### config.mk
export PLATFORM = ihp-sg13g2
export DESIGN_NAME = lmem_arbiter
export DESIGN_NICKNAME = d
export VERILOG_FILES = /design/src/rtl/lmem_pkg.sv /design/src/rtl/lmem_rr_arb.sv /design/src/rtl/lmem_arbiter.sv
export SDC_FILE = /design/constraint.sdc
export NUM_CORES = 1
export LEC_CHECK = 0
export ABC_AREA = 1
export BUFFER_PORTS_ARGS = -buffer_cell sg13g2_buf_2
export CELL_PAD_IN_SITES_DETAIL_PLACEMENT = 1
export CELL_PAD_IN_SITES_GLOBAL_PLACEMENT = 1
export CORE_UTILIZATION = 31
export DETAILED_ROUTE_END_ITERATION = 10
export PLACE_DENSITY = 0.72
export SLEW_MARGIN = 20
export SYNTH_ARGS = -nofsm -noshare
export SYNTH_HDL_FRONTEND = slang
export SYNTH_SLANG_ARGS = --single-unit
### constraint.sdc
create_clock -name clk -period 1.2 [get_ports clk]
set_clock_uncertainty 0.2 [all_clocks]
set_input_delay 0.12 -clock clk [delete_from_list [all_inputs] [get_ports clk]]
set_output_delay 0.12 -clock clk [all_outputs]
set_load 0.05 [all_outputs]
### src/rtl/lmem_pkg.sv
// Shared layer-memory constants: default widths, burst limit and requester indices.
package lmem_pkg;
  localparam int LMEM_ADDR_W    = 12;
  localparam int LMEM_DATA_W    = 13;
  localparam int LMEM_MAX_BURST = 64;

  localparam int REQ_CONV = 0;
  localparam int REQ_POOL = 1;
endpackage

### src/rtl/lmem_rr_arb.sv
// Two-way round-robin arbiter with burst-lock priority bounded by a saturating burst counter.
module lmem_rr_arb
  import lmem_pkg::*;
#(
  parameter int MAX_BURST = LMEM_MAX_BURST
) (
  input  logic       clk,
  input  logic       reset,
  input  logic [1:0] req,
  input  logic [1:0] lock,
  output logic [1:0] gnt
);

  localparam int CNT_W = $clog2(MAX_BURST + 1);
  localparam logic [CNT_W-1:0] CNT_MAX = CNT_W'(MAX_BURST);

  logic             last_q, last_d;
  logic [CNT_W-1:0] burst_q, burst_d;
  logic             hold;
  logic             win;
  logic [1:0]       gnt_raw;

  function automatic logic [CNT_W-1:0] sat_inc(input logic [CNT_W-1:0] v);
    if (v >= CNT_MAX) return CNT_MAX;
    else return v + 1'b1;
  endfunction

  // burst_q counts consecutive grants to last_q; zero only before the first grant
  // after reset, so a stale last_q cannot claim lock priority out of reset.
  always_comb begin
    gnt_raw = 2'b00;
    last_d  = last_q;
    burst_d = burst_q;
    hold    = (burst_q != '0) && (burst_q < CNT_MAX) && lock[last_q];
    if (req == 2'b11) win = hold ? last_q : ~last_q;
    else              win = req[1];
    if (|req) begin
      gnt_raw[win] = 1'b1;
      last_d       = win;
      burst_d      = (win == last_q) ? sat_inc(burst_q) : CNT_W'(1);
    end
  end

  assign gnt = reset ? gnt_raw : 2'b00;

  always_ff @(posedge clk or negedge reset) begin
    if (!reset) begin
      last_q  <= 1'b1;
      burst_q <= '0;
    end else begin
      last_q  <= last_d;
      burst_q <= burst_d;
    end
  end

endmodule

### src/rtl/lmem_arbiter.sv
// Layer-memory arbiter: grants one of two requesters per cycle, registers the memory
// strobes/addresses for the following cycle and tags read returns with their owner.
module lmem_arbiter
  import lmem_pkg::*;
#(
  parameter int ADDR_W    = LMEM_ADDR_W,
  parameter int DATA_W    = LMEM_DATA_W,
  parameter int MAX_BURST = LMEM_MAX_BURST
) (
  input  logic              clk,
  input  logic              reset,
  input  logic [1:0]        req,
  input  logic [1:0]        we,
  input  logic [1:0]        sel,
  input  logic [1:0]        lock,
  input  logic [ADDR_W-1:0] addr0,
  input  logic [ADDR_W-1:0] addr1,
  input  logic [DATA_W-1:0] wdata0,
  input  logic [DATA_W-1:0] wdata1,
  output logic [1:0]        gnt,
  output logic [1:0]        rvalid,
  output logic [DATA_W-1:0] rdata,
  output logic              cwr,
  output logic              crd,
  output logic              csel,
  output logic [ADDR_W-1:0] caddr_wr,
  output logic [ADDR_W-1:0] caddr_rd,
  output logic [DATA_W-1:0] cdata_wr,
  input  logic [DATA_W-1:0] cdata_rd,
  output logic              idle
);

  logic              g_id, g_vld, g_we, g_sel;
  logic [ADDR_W-1:0] g_addr;
  logic [DATA_W-1:0] g_wdata;

  logic              cwr_q, cwr_d, crd_q, crd_d, csel_q, csel_d;
  logic [ADDR_W-1:0] caddr_wr_q, caddr_wr_d, caddr_rd_q, caddr_rd_d;
  logic [DATA_W-1:0] cdata_wr_q, cdata_wr_d;
  logic              rd_own_p1_q, rd_own_p1_d;
  logic              rd_vld_p2_q, rd_vld_p2_d, rd_own_p2_q, rd_own_p2_d;

  lmem_rr_arb #(.MAX_BURST(MAX_BURST)) u_arb (
    .clk   (clk),
    .reset (reset),
    .req   (req),
    .lock  (lock),
    .gnt   (gnt)
  );

  // Stage p0: mux the granted requester's access onto the memory output registers.
  always_comb begin
    g_vld   = |gnt;
    g_id    = gnt[REQ_POOL];
    g_we    = g_id ? we[REQ_POOL]  : we[REQ_CONV];
    g_sel   = g_id ? sel[REQ_POOL] : sel[REQ_CONV];
    g_addr  = g_id ? addr1  : addr0;
    g_wdata = g_id ? wdata1 : wdata0;

    cwr_d      = g_vld & g_we;
    crd_d      = g_vld & ~g_we;
    csel_d     = g_vld ? g_sel : csel_q;
    caddr_wr_d = (g_vld & g_we)  ? g_addr  : caddr_wr_q;
    cdata_wr_d = (g_vld & g_we)  ? g_wdata : cdata_wr_q;
    caddr_rd_d = (g_vld & ~g_we) ? g_addr  : caddr_rd_q;
    // Stage p1 -> p2: crd_q marks the read in flight, the owner follows it one cycle on.
    rd_own_p1_d = g_id;
    rd_vld_p2_d = crd_q;
    rd_own_p2_d = rd_own_p1_q;
  end

  always_ff @(posedge clk or negedge reset) begin
    if (!reset) begin
      cwr_q       <= 1'b0;
      crd_q       <= 1'b0;
      csel_q      <= 1'b0;
      caddr_wr_q  <= '0;
      caddr_rd_q  <= '0;
      cdata_wr_q  <= '0;
      rd_own_p1_q <= 1'b0;
      rd_vld_p2_q <= 1'b0;
      rd_own_p2_q <= 1'b0;
    end else begin
      cwr_q       <= cwr_d;
      crd_q       <= crd_d;
      csel_q      <= csel_d;
      caddr_wr_q  <= caddr_wr_d;
      caddr_rd_q  <= caddr_rd_d;
      cdata_wr_q  <= cdata_wr_d;
      rd_own_p1_q <= rd_own_p1_d;
      rd_vld_p2_q <= rd_vld_p2_d;
      rd_own_p2_q <= rd_own_p2_d;
    end
  end

  // Stage p2: memory data arrives this cycle and is forwarded to its owner.
  assign rvalid   = {rd_vld_p2_q & rd_own_p2_q, rd_vld_p2_q & ~rd_own_p2_q};
  assign rdata    = cdata_rd;
  assign cwr      = cwr_q;
  assign crd      = crd_q;
  assign csel     = csel_q;
  assign caddr_wr = caddr_wr_q;
  assign caddr_rd = caddr_rd_q;
  assign cdata_wr = cdata_wr_q;
  assign idle     = ~reset | (~|req & ~cwr_q & ~crd_q & ~rd_vld_p2_q);

endmodule
==> qor.csv, run 1 <==
metric,value,unit
numClockSinks,51,
grt_pass1_wl,25.9,mm
final.min_clock_period,1.60,ns
die_w,161,um
gp_congestion,0.536,
dp_hpwl,11.5,mm
slew_headroom,90.6,%
reg2reg_depth,14,
clockRootBuffer,buf_4,
switching_share,29.6,%
die_h,161,um
numPortBuffers,104,
final_cells,576,
timing.final.hold_violations,0,
crit_chain,nor2_2 > nor2b_2 > nor3_2 > nor2b_1 > nand2_2 > nand3_1 > buf_2 > buf_8 > nand2_2 > nand2_2 > buf_8 > buf_16 > nand3_1 > nand2_1,
cpMaxStageDelayCell,dfrbpq_2,
rsz0062_at_grt,yes,
path_class,reg2reg,
dp_cells,495,
p_int,3.78,mW
area_delta_synth_final,61.4,%
netlist.area_leader.share,50.4,%
critPathMaxStageDelay,0.19,ns
routed_wl,16.8,mm
worst-path-stages,14,
fin_hold_ws,0.0175,ns
violations,setup timing,
hold_path_class,in2async,
worstSetupStartpointType,register,
comb_power_share,34.0,%
drt_iter0_markers,217,
arrival,1.52,ns
syn_nets,424,
yosys.area.top_type,dfrbpq_1,
p_sw,1.59,mW
final_cell_mix,"buf_2, nand2_1, dlygate4sd3_1",
tightest_slew,0.236,ns
placed_area,6340,um2
p_per_area,672,nW/um2
avgViaCountPerCell,5.68,
drv_fanout,0,
synth-seq-area-share,50.4,%
clock_latency,0.24,ns
cp-end-kind,register,
synth_cells,351,
synth_cell_types,18,
outcome,"complete, but fails checks",
fin_ws,-0.396,ns
yosys_warnings,1,
antenna_found_initial,0,
num_io_pins,131,
avgSynthCellArea,14.1,um2
cts_tree,done,
rows,33,
ir_worst_vdd,0.00927,V
post-route-drc-count,0,
synth-seq-cells,51,
cp.required,1.12,ns
cts_buffers,9,
detail-route-antenna-nets,0,
final_util,51.0,%
path_clk_slew,0.05,ns
max_freq,627,MHz
layout_commonest_cell,buf_2,
path_common_cell,nand2_2,
routed-via-count,3270,
firstDrtPassIters,4,
die_area,26100,um2
p_leak,490,nW
wl_per_cell,29.1,um
htree_levels,3,
num_antenna_cells,0,
dp_slack,-0.324,ns
design_area,8010,um2
core_region_area,15700,um2
synth_area,4960,um2
drv_cap,0,
clk_path_buf_depth,2,
critPathBufInv,4,
pwr-share-seq,53.1,%
crit_fanout,8,
drv_slew,0,
fin_crit_sh,133,%
taps,0,
initial_core_util,31.6,%
grt_pass1_vias,3493,
final_layout_size_suffix_gt1_share,37.0,%
setup_viol,51,
grt.overflow.total,0,
gr-usage-all-layers,8.89,%
netlist_top_cells_area,"dfrbpq_1, nand2_1, nand3_1",
path_delay_family,simple AND/OR/NAND/NOR gates,
grt_max_degree,9,
pwr-share-clk,12.9,%
fin_nets,644,
==> cells in the mapped netlist <==
master    count
nor2_1        7
nor2b_1       3
nand2_2       2
nor2_2        3
o21ai_1      10
xnor2_1       4
inv_1        15
nand4_1      27
nand3_1      43
dfrbpq_1     51
buf_1        24
nand2b_1      2
nand2_1     141
nor3_1        3
buf_2         9
buf_4         4
a21oi_1       2
a21o_1        1
==> through the flow <==
| step | total power [mW] | TNS (ns) |
|---|---|---|
| floorplan | 3.81 | -4.83 |
| global placement | 4.32 | -10.53 |
| detailed placement | 4.37 | -13.36 |
| CTS | 5.32 | -14.56 |
| global route | 5.63 | -22.41 |
| finish | 5.38 | -17.18 |
==> logic make-up (layout without fill, tap and decap cells) <==
kind of cell / count (synthesis) / count (layout) / synth area share (%)
flops: 51 / 51 / 50.4
simple gates: 231 / 231 / 38.0
buf+inv: 52 / 277 / 7.98
compound gates: 13 / 13 / 2.45
xor+xnor: 4 / 4 / 1.17
==> final timing paths <==
check / startpoint / slack [ns] / to
max in group asynchronous: reset / 0.29 / cdata_wr[8]
min in group clk: crd / 0.03 / rd_vld_p2_q
min: reset / 0.02 / caddr_rd[0]
max: u_arb.burst_q[1] / -0.40 / caddr_wr[9]
max reg2reg: u_arb.burst_q[1] / -0.40 / caddr_wr[9]
min reg2reg: crd / 0.03 / rd_vld_p2_q
==> area by class of cell <==
class | instances | area (um2)
fillers | 1087 | 7680
repair buffers | 246 | 3010
flip-flops and latches | 51 | 2510
multi-input cells | 248 | 2210
clock buffers | 11 | 145
inverters | 15 | 99.8
clock inverters | 5 | 27.2
==> metal layers <==
metal / vias up / track usage (%) / wire, um
Metal4: 2 / 0.174 / 910
Metal3: 124 / 11.5 / 6120
Metal2: 1521 / 25.7 / 9740
Metal1: 1623 / - / -
Metal5: - / 0 / 9
==> timing repair <==
action	CTS	global route
setup buffers	14	1
hold endpoints to repair	39	0
setup endpoints to repair	51	52
hold buffers	53	0
gates resized for setup	56	29
pin swaps	15	14
==> power groups by stage <==
stage / Sequential (mW) / Clock, mW / Combinational (mW)
CTS: 2.86 / 0.712 / 1.75
floorplan: 3.29 / 0 / 0.516
finish: 2.85 / 0.696 / 1.83
detailed placement: 2.88 / 0 / 1.49
global route: 2.88 / 0.781 / 1.97
global placement: 2.87 / 0 / 1.45
==> flip-flops by register name, indices dropped and copies added, names as in the netlist <==
register       count
csel               1
u_arb.burst_q      7
rd_vld_p2_q        1
cdata_wr          13
cwr                1
u_arb.last_q       1
crd                1
rd_own_p1_q        1
caddr_wr          12
rd_own_p2_q        1
caddr_rd          12
(Power assumes the default switching activity.)
==> inputs of run 2 (changes only) <==
SYNTH_HIERARCHICAL = 1   (was not set)
==> run 2 against run 1 <==
  * Synthesized area increased by 2.0%
  * Global-route usage decreased by 0.72 points
  * The run still ends with setup timing unresolved
  * Combinational power increased by 23%
  * Core utilization increased by 0.31 points
  * Worst hold slack got worse by 0.014 ns
  * Synthesized cell count increased by 2.0%
  * Die area increased by 1.6%
  * Sequential power increased by 8.1%
  * Critical endpoint is now caddr_wr[1]
  * Wire length decreased by 5.1%
  * Highest routed layer is now Metal4
  * Final cell count increased by 2.8%
  * Sequential share of layout area decreased by 0.52 points
==> qor.csv, run 2 <==
metric,value,unit,change
outcome,"complete, but fails checks",,
violations,setup timing,,
hold_path_class,reg2reg,,
path_clk_slew,0.05,ns,about the same
drt_iter0_markers,152,,-30%
cp-end-kind,register,,
rsz0062_at_grt,yes,,
numPortBuffers,104,,unchanged
netlist_top_cells_area,"dfrbpq_1, nand2_1, nand3_1",,
avgSynthCellArea,14.1,um2,about the same
final_cells,592,,+2.8%
wl_metal3,5.88,mm,-4.1%
post-route-drc-count,0,,unchanged
cp.required,1.12,ns,about the same
finalSetupTns,-18.02,ns,-0.838 ns
area_delta_synth_final,61.0,%,
die_area,26500,um2,+1.6%
routed-via-count,3092,,-5.4%
cpMaxStageDelayCell,dfrbpq_2,,
rows,33,,unchanged
cts_tree,done,,
firstDrtPassIters,4,,unchanged
yosysMostFrequentCell,nand2_1,,
slew_headroom,89.7,%,-0.89 points
synth-main-ff-cell,dfrbpq_1,,
ir_worst_vdd,0.00944,V,+1.8%
critPathMaxStageDelay,0.20,ns,about the same
arrival,1.56,ns,+0.04 ns
worstSetupStartpointType,register,,
synth_cells,358,,+2.0%
crit_fanout,7,,-1
yosys.area.top_type,dfrbpq_1,,
clockRootBuffer,buf_4,,
numClockSinks,51,,unchanged
fin_crit_sh,136,%,+3.4 points
path_common_cell,nand2_2,,
drv_slew,0,,unchanged
final.min_clock_period,1.64,ns,+0.0411 ns
p_leak,491,nW,about the same
final_cell_mix,"buf_2, nand2_1, nand2_2",,
fin_ws,-0.437,ns,-0.0411 ns
antenna_found_initial,0,,unchanged
fin_nets,660,,+2.5%
final_layout_size_suffix_gt1_share,44.8,%,+7.8 points
grt_pass1_vias,3351,,-4.1%
core_region_area,15900,um2,+1.1%
comb_power_share,37.3,%,+3.3 points
layout_commonest_cell,buf_2,,
tightest_slew,0.258,ns,+0.0222 ns
critPathBufInv,3,,-1
synth_cell_types,17,,-1
synth_commonest_cells,"nand2_1, dfrbpq_1, nand3_1",,
largest_reg_flops,13,,unchanged
avgViaCountPerCell,5.22,,-8.0%
wl_metal4,487,um,-46%
cts_buffers,9,,unchanged
synth_area,5060,um2,+2.0%
drv_cap,0,,unchanged
wl_metal2,9.57,mm,-1.8%
gr-usage-all-layers,8.17,%,-0.72 points
dp_hpwl,11.2,mm,-2.9%
setup_viol,51,,unchanged
switching_share,32.6,%,+3.0 points
drv_fanout,0,,unchanged
p_sw,1.97,mW,+24%
power,6.04,mW,+12%
wl_per_cell,26.9,um,-7.6%
dp_cells,506,,+2.2%
path_delay_family,simple AND/OR/NAND/NOR gates,,
grt.overflow.total,0,,unchanged
grt_max_degree,9,,unchanged
path_class,reg2reg,,
timing.final.hold_violations,0,,unchanged
die_w,163,um,+0.78%
pwr-share-clk,11.7,%,-1.2 points
initial_core_util,31.9,%,+0.27 points
gp_congestion,0.509,,-5.2%
max_freq,611,MHz,-2.5%
netlist.area_leader.share,49.4,%,-0.99 points
clk_path_buf_depth,2,,unchanged
detail-route-antenna-nets,0,,unchanged
htree_levels,3,,unchanged
die_h,163,um,+0.78%
crit_chain,nor2_2 > nand2_2 > nor2b_2 > nor3_2 > nor2b_2 > nand2_2 > nand2_2 > nor2_2 > buf_2 > inv_4 > nand2_2 > nand2_2 > nand2_2 > buf_8 > nand2_1 > nand2_1,,
routed_wl,15.9,mm,-5.1%
grt_pass1_wl,24.1,mm,-6.9%
pwr-share-seq,51.0,%,-2.1 points
synth-seq-cells,51,,unchanged
num_io_pins,131,,unchanged
syn_nets,431,,+1.7%
taps,0,,unchanged
p_int,4.07,mW,+7.5%
clock_latency,0.24,ns,about the same
top_layer,Metal4,,
synth-seq-area-share,49.4,%,-0.99 points
p_per_area,741,nW/um2,+10%
yosys_warnings,4,,+3
num_antenna_cells,0,,unchanged
final_util,51.3,%,+0.31 points
-- run 2: metal layers --
layer,track usage (%),vias up
Metal2,23.0,1401
Metal1,-,1612
Metal3,10.8,79
Metal5,0,-
Metal4,0.330,0
-- run 2: final timing paths --
kind / cells after the start / startpoint / slack (ns) / endpoint
hold / removal: 0 / rd_own_p1_q / 0.003 / rd_own_p2_q
setup reg to reg: 16 / u_arb/burst_q[4] / -0.44 / caddr_wr[1]
hold reg to reg: 0 / rd_own_p1_q / 0.003 / rd_own_p2_q
max in group asynchronous: 4 / reset / 0.30 / cdata_wr[8]
setup / recovery: 16 / u_arb/burst_q[4] / -0.44 / caddr_wr[1]
min in group asynchronous: 3 / reset / 0.13 / caddr_wr[6]
-- run 2: what timing repair did --
item | in CTS | in global routing
hold buffers | 53 | 0
endpoints found under the hold margin | 39 | 0
resized for setup | 53 | 53
setup buffers | 22 | 8
endpoints found under the setup margin | 50 | 51
pin swaps | 28 | 31
-- run 2: power groups by stage --
stage	combinational (mW)	clock (mW)	sequential (mW)
3_3_place_gp	1.86	0	3.09
2_1_floorplan	0.622	0	3.70
5_1_grt	2.39	0.795	3.12
3_5_place_dp	1.90	0	3.09
6_report	2.25	0.708	3.08
4_1_cts	2.15	0.729	3.07
-- run 2: cell type report --
cell class | count | area [um2]
timing repair buffer | 247 | 2980
clock inverter | 5 | 27.2
multi-input combinational | 263 | 2380
sequential | 51 | 2510
inverter | 15 | 102
fill | 1128 | 7720
clock buffer | 11 | 145
-- run 2: logic make-up after synthesis --
kind of cell,share of synthesized area (%)
AOI/OAI and AO/OA,0.897
buffers and inverters,7.75
DFF,49.4
and+or+nand+nor,42.0
-- run 2: metrics by stage --
step / setup slack [ns] / cell area [um2] / hold slack (ns)
CTS: -0.384 / 7920 / 0.00642
global route: -0.576 / 8150 / 0.0101
floorplan: -0.473 / 5150 / -0.0164
detailed placement: -0.515 / 6440 / -0.0135
finish: -0.437 / 8150 / 0.00308
global placement: -0.287 / 6430 / -0.0150
